`config.mk`:
```
export PLATFORM = asap7
export DESIGN_NAME = array_search_stream
export DESIGN_NICKNAME = d
export VERILOG_FILES = /design/src/rtl/array_search_stream.sv
export SDC_FILE = /design/constraint.sdc
export NUM_CORES = 1
export LEC_CHECK = 0
export ABC_AREA = 1
export BUFFER_PORTS_ARGS = -buffer_cell BUFx4_ASAP7_75t_R
export CORE_UTILIZATION = 50
export CORNER = WC
export DETAILED_ROUTE_END_ITERATION = 6
export PLACE_DENSITY_LB_ADDON = 0.25
export SKIP_LAST_GASP = 1
export SYNTH_ARGS = -nofsm -noshare
export SYNTH_HDL_FRONTEND = slang
export SYNTH_SLANG_ARGS = --single-unit
```
`constraint.sdc`:
```
# times in ps, capacitances in fF
create_clock -name clk -period 1630 [get_ports clk]
set_input_delay 81.5 -clock clk [delete_from_list [all_inputs] [get_ports clk]]
set_output_delay 81.5 -clock clk [all_outputs]
set_load 0.5 [all_outputs]
```
`src/rtl/array_search_stream.sv`:
```
// Streaming min/max search: LANES elements per beat, one {index, value, count, err} result per frame.
// Optional build macro ARRAY_SEARCH_TIE_LAST_EN makes ties resolve to the last occurrence.

module array_search_lane #(
  parameter int DWIDTH  = 8,
  parameter int AWIDTH  = 8,
  parameter int IWIDTH  = 10,
  parameter int MAX_LEN = 256,
  parameter int LANE    = 0
) (
  input  logic              keep,
  input  logic [DWIDTH-1:0] data,
  input  logic [IWIDTH-1:0] base,
  output logic              v,
  output logic [DWIDTH-1:0] d,
  output logic [AWIDTH-1:0] a
);
  localparam logic [IWIDTH-1:0] LIM = IWIDTH'(MAX_LEN);
  logic [IWIDTH-1:0] idx;

  // Elements at or past MAX_LEN still count but never compete.
  assign idx = base + IWIDTH'(LANE);
  assign v   = keep && (idx < LIM);
  assign d   = data;
  assign a   = idx[AWIDTH-1:0];
endmodule

module array_search_stream #(
  parameter int DWIDTH  = 8,
  parameter int LANES   = 4,
  parameter int MAX_LEN = 256,
  parameter int SIGNED  = 0,
  parameter int AWIDTH  = $clog2(MAX_LEN),
  parameter int CWIDTH  = $clog2(MAX_LEN+1)
) (
  input  logic                    clk,
  input  logic                    rst_n,
  input  logic                    cfg_max,
  input  logic                    s_valid,
  output logic                    s_ready,
  input  logic [LANES*DWIDTH-1:0] s_data,
  input  logic [LANES-1:0]        s_keep,
  input  logic                    s_last,
  output logic                    m_valid,
  input  logic                    m_ready,
  output logic [AWIDTH-1:0]       m_addr,
  output logic [DWIDTH-1:0]       m_data,
  output logic [CWIDTH-1:0]       m_count,
  output logic                    m_err
);
  localparam int IWIDTH = CWIDTH + $clog2(LANES+1) + 1;
  localparam int PWIDTH = $clog2(LANES+1);
  localparam int LV     = (LANES > 1) ? $clog2(LANES) : 0;
  localparam int P      = 1 << LV;
  localparam logic [IWIDTH-1:0] LIM = IWIDTH'(MAX_LEN);

  typedef enum logic {IDLE, ACC} state_t;
  state_t state, state_nxt;

  logic              rdy_q, mode_q, have_q, err_q;
  logic [DWIDTH-1:0] best_q;
  logic [AWIDTH-1:0] idx_q;
  logic [CWIDTH-1:0] cnt_q;

  logic              s_fire, mode_eff, upd;
  logic [PWIDTH-1:0] pop;
  logic [IWIDTH-1:0] base, sum;
  logic [DWIDTH-1:0] nxt_best;
  logic [AWIDTH-1:0] nxt_idx;
  logic [CWIDTH-1:0] nxt_cnt;
  logic              nxt_err;
  logic              wv;
  logic [DWIDTH-1:0] wd;
  logic [AWIDTH-1:0] wa;

  // Strictly-better test: x beats y under the current mode.
  function automatic logic beats(input logic [DWIDTH-1:0] x, input logic [DWIDTH-1:0] y,
                                 input logic mx);
    logic lt, gt;
    if (SIGNED != 0) begin
      lt = $signed(x) < $signed(y);
      gt = $signed(x) > $signed(y);
    end else begin
      lt = x < y;
      gt = x > y;
    end
    return mx ? gt : lt;
  endfunction

  assign s_ready  = rdy_q && (!m_valid || m_ready);
  assign s_fire   = s_valid && s_ready;
  assign mode_eff = (state == IDLE) ? cfg_max : mode_q;
  assign base     = IWIDTH'(cnt_q);

  // Reduction tree over lanes; level 0 holds the leaves, level LV the beat winner.
  genvar l, k;
  for (l = 0; l <= LV; l++) begin : g_lvl
    localparam int N = P >> l;
    logic [N-1:0]             v;
    logic [N-1:0][DWIDTH-1:0] d;
    logic [N-1:0][AWIDTH-1:0] a;
    for (k = 0; k < N; k++) begin : g_node
      if (l == 0) begin : g_leaf
        if (k < LANES) begin : g_lane
          array_search_lane #(
            .DWIDTH(DWIDTH), .AWIDTH(AWIDTH), .IWIDTH(IWIDTH),
            .MAX_LEN(MAX_LEN), .LANE(k)
          ) u_lane (
            .keep(s_keep[k]), .data(s_data[k*DWIDTH +: DWIDTH]), .base(base),
            .v(v[k]), .d(d[k]), .a(a[k])
          );
        end else begin : g_pad
          assign v[k] = 1'b0;
          assign d[k] = '0;
          assign a[k] = '0;
        end
      end else begin : g_cmp
        logic pick_hi;
`ifdef ARRAY_SEARCH_TIE_LAST_EN
        assign pick_hi = g_lvl[l-1].v[2*k+1] &&
                         (!g_lvl[l-1].v[2*k] ||
                          !beats(g_lvl[l-1].d[2*k], g_lvl[l-1].d[2*k+1], mode_eff));
`else
        assign pick_hi = g_lvl[l-1].v[2*k+1] &&
                         (!g_lvl[l-1].v[2*k] ||
                          beats(g_lvl[l-1].d[2*k+1], g_lvl[l-1].d[2*k], mode_eff));
`endif
        assign v[k] = g_lvl[l-1].v[2*k] | g_lvl[l-1].v[2*k+1];
        assign d[k] = pick_hi ? g_lvl[l-1].d[2*k+1] : g_lvl[l-1].d[2*k];
        assign a[k] = pick_hi ? g_lvl[l-1].a[2*k+1] : g_lvl[l-1].a[2*k];
      end
    end
  end

  assign wv = g_lvl[LV].v[0];
  assign wd = g_lvl[LV].d[0];
  assign wa = g_lvl[LV].a[0];

  always_comb begin
    pop = '0;
    for (int i = 0; i < LANES; i++) pop = pop + PWIDTH'(s_keep[i]);
  end

  always_comb begin
    upd = 1'b0;
    if (wv) begin
`ifdef ARRAY_SEARCH_TIE_LAST_EN
      upd = !have_q || !beats(best_q, wd, mode_eff);
`else
      upd = !have_q || beats(wd, best_q, mode_eff);
`endif
    end
    sum      = IWIDTH'(cnt_q) + IWIDTH'(pop);
    nxt_best = upd ? wd : best_q;
    nxt_idx  = upd ? wa : idx_q;
    nxt_cnt  = (sum > LIM) ? CWIDTH'(MAX_LEN) : sum[CWIDTH-1:0];
    nxt_err  = err_q | (sum > LIM);
  end

  always_comb begin
    state_nxt = state;
    if (s_fire) state_nxt = s_last ? IDLE : ACC;
  end

  always_ff @(posedge clk or negedge rst_n)
    if (!rst_n) state <= IDLE;
    else        state <= state_nxt;

  // best_q stays zero until the first kept element, so an empty frame reports zeros.
  always_ff @(posedge clk or negedge rst_n) begin
    if (!rst_n) begin
      rdy_q   <= 1'b0;
      mode_q  <= 1'b0;
      have_q  <= 1'b0;
      best_q  <= '0;
      idx_q   <= '0;
      cnt_q   <= '0;
      err_q   <= 1'b0;
      m_valid <= 1'b0;
      m_addr  <= '0;
      m_data  <= '0;
      m_count <= '0;
      m_err   <= 1'b0;
    end else begin
      rdy_q <= 1'b1;
      if (s_fire) begin
        if (state == IDLE) mode_q <= cfg_max;
        if (s_last) begin
          have_q <= 1'b0;
          best_q <= '0;
          idx_q  <= '0;
          cnt_q  <= '0;
          err_q  <= 1'b0;
        end else begin
          have_q <= have_q | wv;
          best_q <= nxt_best;
          idx_q  <= nxt_idx;
          cnt_q  <= nxt_cnt;
          err_q  <= nxt_err;
        end
      end
      if (s_fire && s_last) begin
        m_valid <= 1'b1;
        m_data  <= nxt_best;
        m_addr  <= nxt_idx;
        m_count <= nxt_cnt;
        m_err   <= nxt_err;
      end else if (m_ready) begin
        m_valid <= 1'b0;
      end
    end
  end
endmodule

```
After elaboration in Yosys (flattened, before gate mapping). Cells that the tools add are included.

Bits in registers: 57. Input bits: 42. Output and inout port bits: 28. Word-level logic and storage cells: 82.

$add $sub $neg: 7. $lt $le $gt $ge: 13. Mux-type cells: 23. Bitwise operators: 5. Reduce and logical (&&, ||, !) cells: 21.

Operators with widths (count): 8-bit two-way mux (10); 13-bit by 9-bit less-than comparator with 1-bit output, second input constant (3); 8-bit greater-than comparator (4); 8-bit less-than comparator (4); 9-bit by 2-bit adder with 10-bit output, second input constant (2); 9-bit two-way mux (2); 1-bit two-way mux (11); 9-bit by 1-bit adder with 10-bit output, second input constant (1); 9-bit by 3-bit adder with 10-bit output (1); 10-bit by 9-bit greater-than comparator with 1-bit output, second input constant (1); 1-bit logical AND (10); 9-bit less-than comparator, second input constant (1); 1-bit logical NOT (5); 1-bit logical OR (5); 1-bit OR (5); 2-bit by 1-bit adder with 3-bit output (1); 3-bit by 1-bit adder with 3-bit output (1); 1-bit by 1-bit adder with 2-bit output (1); 2-bit nonzero test (1).

Longest topological paths before layout. Gate-level depths: netlist of the first run.

Depth in word-level cells: 18. Depth in mapped cells: 33. Mapped depth without buffers: 30.

Modules after synthesis. A second synthesis of the first run with hierarchy kept.

Cell total of the unflattened synthesis: 970. Area, all modules: 108.256 um^2.

By module, submodules not included: array_search_stream (times used 1, cells each 811, area each 92.641 um^2, seq. area each 21.608 um^2); array_search_lane at g_lvl[0].g_node[1].g_leaf.g_lane.u_lane (times used 1, cells each 57, area each 5.395 um^2, seq. area each 0.000 um^2); array_search_lane at g_lvl[0].g_node[3].g_leaf.g_lane.u_lane (times used 1, cells each 43, area each 4.243 um^2, seq. area each 0.000 um^2); array_search_lane at g_lvl[0].g_node[2].g_leaf.g_lane.u_lane (times used 1, cells each 36, area each 3.878 um^2, seq. area each 0.000 um^2); array_search_lane at g_lvl[0].g_node[0].g_leaf.g_lane.u_lane (times used 1, cells each 23, area each 2.100 um^2, seq. area each 0.000 um^2).

Worst setup path before layout of the first run. No wires, ideal clock.

Path kind: flip-flop to flip-flop. From: register cnt_q[1]. To: register m_data[0]. Library setup time: 15.1 ps. Data arrival time: 1110.2 ps. Data required time: 1614.9 ps. Setup slack: 504.6 ps. Cell stages (with the launch flop): 30. Buffers on the path: 3. Clock period less this slack: 1125.4 ps. Path through: DFFASRHQNx1 > NOR2x1 > AND2x4 > AND2x2 > OR3x1 > AOI21x1 > AOI21x1 > BUFx6f > NAND2x1 > INVx1 > OAI21x1 > INVx1 > AOI21x1 > OAI21x1 > AOI21x1 > AOI21x1 > AOI21x1 > BUFx12f > NAND2x2 > AOI21x1 > NOR2x1 > NAND2x1 > NOR2x1 > AOI21x1 > AOI21x1 > AOI21x1 > BUFx12f > NAND2x2 > NAND2x2 > AOI21x1.

Cells in the longest elaborated chain, start to end: 17. Elaborated cells between the ends (all ways): 35. Those cells by class: add/sub: 3; order compare: 8; mux: 7; bitwise: 3; reduce/logical: 14.

RTL lines: from (decl) (RTL line 63) `logic [CWIDTH-1:0] cnt_q;`; from (signal assigned) (RTL line 198) `cnt_q <= nxt_cnt;`; 9-bit by 2-bit adder with 10-bit output (RTL line 22) `assign idx = base + IWIDTH'(LANE);`; 13-bit by 9-bit less-than comparator with 1-bit output (RTL line 23) `assign v = keep && (idx < LIM);`; 1-bit logical AND (RTL line 23); 1-bit logical NOT (RTL line 125) `(!g_lvl[l-1].v[2*k] ||`; 1-bit logical OR (RTL line 125); 1-bit logical AND (RTL line 124) `assign pick_hi = g_lvl[l-1].v[2*k+1] &&`; 8-bit two-way mux (RTL line 129) `assign d[k] = pick_hi ? g_lvl[l-1].d[2*k+1] : g_lvl[l-1].d[2*k];`; 8-bit less-than comparator / 8-bit greater-than comparator (equally long branches) (RTL line 84, 85); 1-bit two-way mux (RTL line 87) `return mx ? gt : lt;`; 1-bit logical OR (RTL line 125); 1-bit logical AND (RTL line 124); 8-bit two-way mux (RTL line 129); 8-bit less-than comparator / 8-bit greater-than comparator (equally long branches) (RTL line 84, 85); 1-bit two-way mux (RTL line 87); 1-bit logical OR (RTL line 150) `upd = !have_q || beats(wd, best_q, mode_eff);`; 1-bit two-way mux (RTL line 146) `if (wv) begin`; 8-bit two-way mux * (RTL line 154) `nxt_best = upd ? wd : best_q;`; to (signal assigned) (RTL line 204) `m_data <= nxt_best;`; to (decl) (RTL line 47) `output logic [DWIDTH-1:0] m_data,`.

Every way passes the cells marked *; elsewhere a longest branch is shown, timed or not. A chain may end at the register's enable or synchronous reset.

Worst setup path after layout of the first run.
From: register cnt_q[0]. To: register m_addr[5].

Cells in the longest elaborated chain, start to end: 17. Elaborated cells between the ends (all ways): 38. Those cells by class: add/sub: 3; order compare: 8; mux: 10; bitwise: 3; reduce/logical: 14.

RTL lines: 9-bit by 2-bit adder with 10-bit output (RTL line 22); 13-bit by 9-bit less-than comparator with 1-bit output (RTL line 23); 1-bit logical AND (RTL line 23); 1-bit logical NOT (RTL line 125); 1-bit logical OR (RTL line 125); 1-bit logical AND (RTL line 124); 8-bit two-way mux (RTL line 129); 8-bit less-than comparator / 8-bit greater-than comparator (equally long branches) (RTL line 84, 85); 1-bit two-way mux (RTL line 87); 1-bit logical OR (RTL line 125); 1-bit logical AND (RTL line 124); 8-bit two-way mux (RTL line 129); 8-bit less-than comparator / 8-bit greater-than comparator (equally long branches) (RTL line 84, 85); 1-bit two-way mux (RTL line 87); 1-bit logical OR (RTL line 150); 1-bit two-way mux (RTL line 146); 8-bit two-way mux * (RTL line 155) `nxt_idx = upd ? wa : idx_q;`; to (signal assigned) (RTL line 205) `m_addr <= nxt_idx;`; to (decl) (RTL line 46) `output logic [AWIDTH-1:0] m_addr,`.

Marks and branches as above.

==> results of run 1 <==
==> power groups by stage <==
stage / Combinational, mW / Clock, mW / Sequential, mW
floorplan: 0.109 / 0 / 0.0473
global placement: 0.127 / 0 / 0.0486
detailed placement: 0.128 / 0 / 0.0486
CTS: 0.128 / 0.0285 / 0.0479
global route: 0.134 / 0.0297 / 0.0484
finish: 0.127 / 0.0282 / 0.0478
==> synth_stat cells, types with 4 or more instances <==
| cell | n | area [um^2] |
|---|---|---|
| AND2x2 | 20 | 1.75 |
| AND3x1 | 11 | 0.962 |
| AO21x1 | 25 | 2.19 |
| AO32x1 | 10 | 1.17 |
| AOI211x1 | 9 | 1.57 |
| AOI21x1 | 86 | 10.0 |
| BUFx2 | 23 | 1.68 |
| DFFASRHQNx1 | 57 | 21.6 |
| INVx1 | 139 | 6.08 |
| NAND2x1 | 154 | 13.5 |
| NAND2x2 | 37 | 5.39 |
| NAND3x1 | 4 | 0.642 |
| NOR2x1 | 94 | 8.22 |
| NOR3x1 | 4 | 0.642 |
| OA21x2 | 4 | 0.408 |
| OAI21x1 | 77 | 8.98 |
| XNOR2x2 | 10 | 1.60 |
| XOR2x2 | 22 | 3.53 |
==> sequential cells by signal, indices dropped and copies added (netlist names) <==
name     flops
m_data       8
err_q        1
idx_q        8
mode_q       1
m_valid      1
rdy_q        1
m_count      9
cnt_q        9
m_err        1
best_q       8
have_q       1
state        1
m_addr       8
==> stage by stage <==
step / cells / area (um^2) / hold slack (ps) / setup WS (ps)
floorplan: 870 / 96.4 / 53.3 / 505
global placement: 1018 / 104 / 83.7 / 253
detailed placement: 1018 / 104 / 83.9 / 242
CTS: 1034 / 106 / 29.0 / 233
global route: 1034 / 106 / 25.3 / 162
finish: 1034 / 106 / 29.8 / 229
==> layout make-up <==
| class | count | area share (%) |
|---|---|---|
| tie cells | 58 | 2.39 |
| clock buffers | 12 | 1.44 |
| flip-flops and latches | 57 | 20.4 |
| inverters | 141 | 5.85 |
| well taps | 100 | 2.75 |
| repair buffers | 79 | 7.40 |
| clock inverters | 4 | 0.358 |
| multi-input cells | 583 | 59.4 |
==> routing by layer <==
| layer | up-vias | track usage [%] |
|---|---|---|
| M3 | 275 | 19.3 |
| M1 | 2709 | - |
| M6 | 0 | 0 |
| M4 | 60 | 1.97 |
| M2 | 3670 | 21.7 |
| M7 | - | 0 |
| M5 | 0 | 1.72 |
==> critical path, delay by kind of cell (launching register included) <==
kind                   cells  cell delay, ps
AOI/OAI and AO/OA         11             470
and+or+nand+nor           12             332
DFF                        1             120
buffers and inverters      7             452
==> how the worst min path moves through the flow <==
stage / startpoint / endpoint / depth (start not counted)
global placement: m_count[8]$_DFFE_PN0P_ / m_count[8]$_DFFE_PN0P_ / 1
finish: rst_n / best_q[1]$_DFFE_PN0P_ / 1
global route: m_ready / m_valid$_DFFE_PN0P_ / 3
floorplan: rst_n / best_q[0]$_DFFE_PN0P_ / 0
detailed placement: m_count[8]$_DFFE_PN0P_ / m_count[8]$_DFFE_PN0P_ / 1
CTS: m_ready / m_valid$_DFFE_PN0P_ / 3
==> cells by family (layout without fill, tap and decap cells) <==
logic type,count (synthesis),after routing,share of synthesized area [%]
adder cells (fa/ha/maj),5,5,0.931
other,1,58,0.0466
buffers and inverters,172,236,9.90
XOR/XNOR,32,32,5.46
AO/OA/AOI/OAI,214,214,26.3
AND/OR/NAND/NOR,332,332,34.3
flip-flops,57,57,23.0
==> metrics.txt, run 1 <==
number of remaining DRC errors=0; slowest CP cell=DFFASRHQNx1; Critical Path RT=1709 ps; GRT Total Usage=9.27%; die area=247 um^2; fin crit period=1401 ps; Unique masters post-synth=34; Main synth FF type=DFFASRHQNx1; critical setup path kind=register to register; Initial Util=50.9%; cts hold-fix bufs=0; core area=184 um^2; worst slew pin tran=223 ps; most frequent cells in the layout=NAND2x1 (154), INVx1 (139), NOR2x1 (94), AOI21x1 (86), BUFx4 (78); status=finished clean; Num CTS Buffers=9; post-DP HPWL=1.48 mm; R2R Setup Slk=229 ps; first-pass GRT wire length=2.99 mm; PortBufs=69; flip-flop and latch area=21.6 um^2; Starting DRT DRC Count=113; largest net degree at the start of global routing=58; Antenna Cells=0; post-CTS setup buffers=0; Worst setup endpoint=m_addr[5]$_DFFE_PN0P_; Static Leak=985 nW; total congestion overflow=0; nets=974; PwrDens=1920 nW/um^2; Psw=96.3 uW; worst skew pair latency=91 ps; Clk network pwr share=13.9%; Synth Register Bits=57; post-synthesis sequential area ratio=23.0%; Tcrit/Tclk final=85.9%; Layout Skew=6.31 ps; DRT Pass-1 Iters=3; Die W=15.7 um; power share of the combinational group=62.6%; # rows=50; Fin. Hold Viols=0; crit-path most repeated cell=AOI21x1; Worst Setup SP=cnt_q[0]$_DFFE_PN0P_; Critical R2R Capture=m_addr[5]$_DFFE_PN0P_; worst hold path type=input port to asynchronous set/reset pin; Worst setup EP type=register; Clock Tree Root=BUFx4; Slew HR=30.2%; fin util=57.5%; M3 wire len=913 um; Num Clock Sinks=57; CTS Buffer Depth=2; Max Clk Rate=714 MHz; DR top layer=M5; fill cell count=1098; number of gates resized after CTS=0; Slew Viols, Final=0; # setup viols final=0; vias=6714; M2 Wirelength=709 um; RSZ-0062 raised after global routing=no; worst r2r src=cnt_q[0]$_DFFE_PN0P_; Mapped Cells=813; Net Sw Frac=47.4%; Int Power=106 uW; share of cells above drive strength 1=21.2%; Crit path arrival time=1480 ps; reg2reg path depth=30; synth-to-layout area growth=12.8%; vias per std cell=6.49; WL per Instance=1.73 um; Startpoint Class=register; Post-DRT Antenna Nets=0; FFs w/ async S/R, synth=100%; final wirelength=1.79 mm; Mapped Area=94.0 um^2; peak supply drop=810 uV; commonest non-fill, non-tap cell in the layout=NAND2x1; setup TNS=0 ps; M4 wire len=118 um; Placer Congestion=0.586; Post-Synthesis Mean Instance Area=0.116 um^2; Reg clk slew, reported paths=33 ps; vias in the first global route=6277; Ports=70; Seq pwr share=23.5%; YS warnings=1; max cap viols=0; Worst path max stage delay=120 ps; Multi-input gate area=63.0 um^2; Worst Path Max Fanout=22; CTS tree=built; Overall Power=203 uW; Max H-tree Level=3; die height=15.7 um
(Power assumes the default switching activity.)
==> run 2: changes to the inputs <==
--- a/config.mk
+++ b/config.mk
@@ -5,13 +5,12 @@
 export SDC_FILE = /design/constraint.sdc
 export NUM_CORES = 1
 export LEC_CHECK = 0
-export ABC_AREA = 1
+export ABC_CLOCK_PERIOD_IN_PS = 1630
 export BUFFER_PORTS_ARGS = -buffer_cell BUFx4_ASAP7_75t_R
 export CORE_UTILIZATION = 50
 export CORNER = WC
 export DETAILED_ROUTE_END_ITERATION = 6
 export PLACE_DENSITY_LB_ADDON = 0.25
-export SKIP_LAST_GASP = 1
 export SYNTH_ARGS = -nofsm -noshare
 export SYNTH_HDL_FRONTEND = slang
 export SYNTH_SLANG_ARGS = --single-unit
==> metrics.txt, run 2 <==
Placer Congestion=0.580; Unique masters post-synth=41; area leader, netlist=DFFASRHQNx1; largest net degree at the start of global routing=58; power share of the combinational group=57.5%; YS warnings=1; vias per std cell=7.27; core area=150 um^2; DRT Pass-1 Iters=4; post-synthesis sequential area ratio=28.2%; Tcrit/Tclk final=86.0%; Net Sw Frac=37.7%; commonest non-fill, non-tap cell in the layout=INVx1; GRT Total Usage=9.18%; M3 wire len=737 um; Synth Register Bits=57; status=finished clean; Regs by FF count=cnt_q x9, m_count x9; # setup viols final=0; Slew Viols, Final=0; Int Power=107 uW; worst skew pair latency=89 ps; PortBufs=69; final wirelength=1.54 mm; Clk network pwr share=15.2%; critical setup path kind=register to register; top cells by count, synth=INVx1 (82), DFFASRHQNx1 (57), AO21x1 (46); CTS Buffer Depth=2; number of gates resized after CTS=0; Clock Tree Root=BUFx4; die area=207 um^2; Multi-input gate area=47.3 um^2; Slew HR=22.4%; Seq pwr share=27.3%; M4 wire len=138 um; Static Leak=851 nW; Die W=14.4 um; Mapped Cells=615; total congestion overflow=0; Mapped Area=76.7 um^2; Hold WS=18.8 ps; PwrDens=2000 nW/um^2; worst hold path type=input port to asynchronous set/reset pin; Fin. Hold Viols=0; Post-Synthesis Mean Instance Area=0.125 um^2; max cap viols=0; fill cell count=819; # rows=45; Max Clk Rate=714 MHz; die height=14.4 um; most frequent cells in the layout=INVx1 (82), BUFx4 (78), TIEHIx1 (58), DFFASRHQNx1 (57), AO21x1 (46); cts hold-fix bufs=0; Reg clk slew, reported paths=30 ps; setup TNS=0 ps; RSZ-0062 raised after global routing=no; vias in the first global route=5260; Num Clock Sinks=57; Startpoint Class=register; Starting DRT DRC Count=118; Worst Path Max Fanout=25; CTS tree=built; number of remaining DRC errors=0; first-pass GRT wire length=2.54 mm; fin crit period=1401 ps; Num CTS Buffers=9; Main synth FF type=DFFASRHQNx1; nets=752; vias=5823; Post-DRT Antenna Nets=0; most numerous cell in the Yosys netlist=INVx1; Yosys top cell area share=28.2%; Antenna Cells=0; Layout Skew=6.78 ps; FFs w/ async S/R, synth=100%; flip-flop and latch area=21.6 um^2; Worst setup EP type=register; Ports=70; share of cells above drive strength 1=34.6%; synth-to-layout area growth=13.0%; Synth area leaders=DFFASRHQNx1 (28%), AO21x1 (5.2%), XNOR2x2 (5.2%), OA21x2 (5.1%), INVx1 (4.7%); WL per Instance=1.92 um; post-DP HPWL=1.24 mm; Initial Util=51.3%; M2 Wirelength=635 um; Critical Path RT=1689 ps; peak supply drop=639 uV; Psw=65.3 uW; Max H-tree Level=3; post-CTS setup buffers=0; worst slew pin tran=248 ps; Crit path arrival time=1460 ps
## run 2: path summary, 6_finish.rpt
path	startpoint	end	slack, ps	cells past startpoint
worst max-delay path	cnt_q[5]$_DFFE_PN0P_	m_addr[5]$_DFFE_PN0P_	229	21
worst min-delay path	rst_n	m_data[6]$_DFFE_PN0P_	19	1
worst max register to register	cnt_q[5]$_DFFE_PN0P_	m_addr[5]$_DFFE_PN0P_	229	21
worst min register to register	m_err$_DFFE_PN0P_	m_err$_DFFE_PN0P_	85	1
max in group asynchronous	rst_n	m_err$_DFFE_PN0P_	1532	1
min in group clk	m_ready	m_valid$_DFFE_PN0P_	38	3
## run 2: kinds of logic (layout without fill, tap and decap cells)
logic type	count (synthesis)	count (layout)	share of synthesized area, %
other cells	1	58	0.0570
fa+ha+maj	13	13	2.51
simple gates	208	208	25.0
buf+inv	130	169	10.1
compound gates	172	172	26.9
flops	57	57	28.2
xor+xnor	34	34	7.22
## run 2: metal layers
layer  track usage, %  vias to the layer above  part of all wire [%]
M5               1.74                        0                   1.6
M4               2.48                       29                   9.0
M2               23.0                     3229                    41
M6                  0                        0                     0
M1                  -                     2229                     -
M7                  0                        -                     0
M3               17.6                      336                    48
## run 2: per-stage QoR
| stage | cells | setup WS [ps] | utilization [%] | area [um^2] | total power, mW |
|---|---|---|---|---|---|
| 2_1_floorplan | 672 | 446 | - | 79.2 | 0.134 |
| 3_3_place_gp | 786 | 266 | 56.8 | 84.9 | 0.146 |
| 3_5_place_dp | 786 | 243 | 56.8 | 84.9 | 0.147 |
| 4_1_cts | 801 | 237 | 58.0 | 86.7 | 0.173 |
| 5_1_grt | 801 | 190 | 58.0 | 86.7 | 0.181 |
| 6_report | 801 | 229 | 58.0 | 86.7 | 0.173 |
## run 2: layout make-up
class	count	area share, %
Timing Repair Buffer	72	8.38
Clock inverter	1	0.0841
Tie cell	58	2.93
Sequential cell	57	24.9
Tap cell	90	3.03
Multi-Input combinational cell	427	54.6
Clock buffer	14	1.93
Inverter	82	4.14
## run 2: critical path: stages, from the launching register on
cell and delay [ps]:
DFFASRHQNx1 144, OR3x1 71, OR4x1 61, AO21x1 35, AND3x2 37, OA21x2 46, AO21x1 51, OA211x2 68
OR4x1 74, NOR2x2 25, AND5x1 65, OR4x1 127, BUFx2 82, OA211x2 45, OA21x2 33, OAI21x1 15
OR5x1 73, OA211x2 58, OA21x2 83, BUFx2 91, NOR2x1 33, OA31x2 45
## run 2: power groups by stage
stage / clock, mW / combinational, mW / sequential, mW
2_1_floorplan: 0 / 0.0881 / 0.0459
6_report: 0.0263 / 0.0994 / 0.0472
3_5_place_dp: 0 / 0.0994 / 0.0480
4_1_cts: 0.0265 / 0.0996 / 0.0473
5_1_grt: 0.0279 / 0.105 / 0.0479
3_3_place_gp: 0 / 0.0982 / 0.0477
==> run 3: changes to the inputs <==
--- a/config.mk
+++ b/config.mk
@@ -9,6 +9,7 @@
 export BUFFER_PORTS_ARGS = -buffer_cell BUFx4_ASAP7_75t_R
 export CORE_UTILIZATION = 50
 export CORNER = WC
+export CTS_BUF_LIST = BUFx16f_ASAP7_75t_R
 export DETAILED_ROUTE_END_ITERATION = 6
 export PLACE_DENSITY_LB_ADDON = 0.25
 export SYNTH_ARGS = -nofsm -noshare
==> metrics.txt, run 3 (synthesized netlist as in run 2, its figures left out) <==
slowest CP cell=DFFASRHQNx1; share of cells above drive strength 1=34.3%; worst skew pair latency=67 ps; Max H-tree Level=3; Static Leak=888 nW; post-DP HPWL=1.24 mm; Clock Tree Root=BUFx16f; Worst Setup SP=cnt_q[5]$_DFFE_PN0P_; core area=150 um^2; # setup viols final=0; largest net degree at the start of global routing=58; CTS Buffer Depth=2; PortBufs=69; DR top layer=M5; DRT Pass-1 Iters=4; most frequent cells in the layout=INVx1 (84), BUFx4 (69), TIEHIx1 (58), DFFASRHQNx1 (57), AO21x1 (46); Num Clock Sinks=57; Startpoint Class=register; Ports=70; number of gates resized after CTS=0; M4 wire len=135 um; post-CTS setup buffers=0; worst hold path type=input port to asynchronous set/reset pin; Tcrit/Tclk final=86.0%; setup TNS=0 ps; fill cell count=805; die height=14.4 um; Critical Path RT=1660 ps; nets=752; Overall Power=192 uW; min setup slack post-route=228 ps; worst slew pin tran=243 ps; WL per Instance=1.94 um; Worst setup EP type=register; status=finished clean; # rows=45; final wirelength=1.55 mm; Worst path max stage delay=138 ps; Slew HR=24.1%; PwrDens=2180 nW/um^2; CTS tree=built; peak supply drop=680 uV; RSZ-0062 raised after global routing=no; vias=5825; CP cell instances=OR3x1, OR4x1, AO21x1, AND3x2, OA21x2, AO21x1, OA211x2, OR4x1, NOR2x2, AND5x1, OR4x1, BUFx2, OA211x2, OA21x2, OAI21x1, OR5x1, OA211x2, OA21x2, BUFx2, NAND2x1, AO31x2; Die W=14.4 um; die area=207 um^2; commonest non-fill, non-tap cell in the layout=INVx1; vias per std cell=7.27; Regs by FF count=cnt_q x9, m_count x9; Crit path arrival time=1432 ps; critical setup path kind=register to register; Max Clk Rate=713 MHz; total congestion overflow=0; vias in the first global route=5269; M3 wire len=746 um; placed instance count=786; fin crit period=1402 ps; first-pass GRT wire length=2.56 mm; pre-CTS WS=243 ps; Reg clk slew, reported paths=14 ps; Slew Viols, Final=0; GRT Total Usage=9.28%; Worst Path Max Fanout=25; Num CTS Buffers=9; Post-DRT Antenna Nets=0; Initial Util=51.3%; number of remaining DRC errors=0; Antenna Cells=0; Placer Congestion=0.580; max cap viols=0; synth-to-layout area growth=14.9%; cts hold-fix bufs=0; Layout Cells excl Fill=801; Hold WS=54.4 ps; worst r2r src=cnt_q[5]$_DFFE_PN0P_; Starting DRT DRC Count=101; M2 Wirelength=640 um; Layout Skew=6.91 ps; Fin. Hold Viols=0
-- run 3: critical path: cells and delay by family, from the launching register on --
| kind | cells | cell delay [ps] |
|---|---|---|
| and+or+nand+nor | 9 | 574 |
| buffers and inverters | 2 | 173 |
| DFF | 1 | 138 |
| AOI/OAI and AO/OA | 10 | 470 |
-- run 3: through the flow --
step / area [um^2] / utilization [%]
after global placement: 84.9 / 56.8
after CTS: 88.2 / 58.9
after detailed placement: 84.9 / 56.8
after floorplan: 79.2 / -
after global routing: 88.2 / 58.9
final: 88.2 / 58.9
-- run 3: final timing paths --
kind                                               end  slack (ps)  depth (start not counted)
worst max-delay path             m_addr[0]$_DFFE_PN0P_         228                         21
worst min-delay path             m_data[6]$_DFFE_PN0P_          54                          1
worst max register to register   m_addr[0]$_DFFE_PN0P_         228                         21
worst min register to register  m_count[8]$_DFFE_PN0P_          85                          1
max in group asynchronous         cnt_q[6]$_DFFE_PN0P_        1508                          1
min in group clk                   m_valid$_DFFE_PN0P_          66                          3
-- run 3: per-layer routing --
metal	up-vias	track usage, %
M1	2229	-
M2	3250	23.1
M3	314	17.7
M4	32	2.61
M5	0	1.91
M6	0	0
M7	-	0
-- run 3: final cells by class --
cell class              instances  area, um^2  share of cell area [%]
multi-input cells             427        47.3                    53.7
flip-flops and latches         57        21.6                    24.5
repair buffers                 72        7.26                    8.24
inverters                      82        3.59                    4.07
clock buffers                   9        2.89                    3.27
well taps                      90        2.62                    2.98
tie cells                      58        2.54                    2.88
clock inverters                 6       0.335                   0.380
-- run 3: report_power, final --
part           switching, mW  internal, mW  total (mW)
clock network         0.0149        0.0302      0.0451
registers            0.00759        0.0398      0.0475
logic                 0.0463        0.0525      0.0995
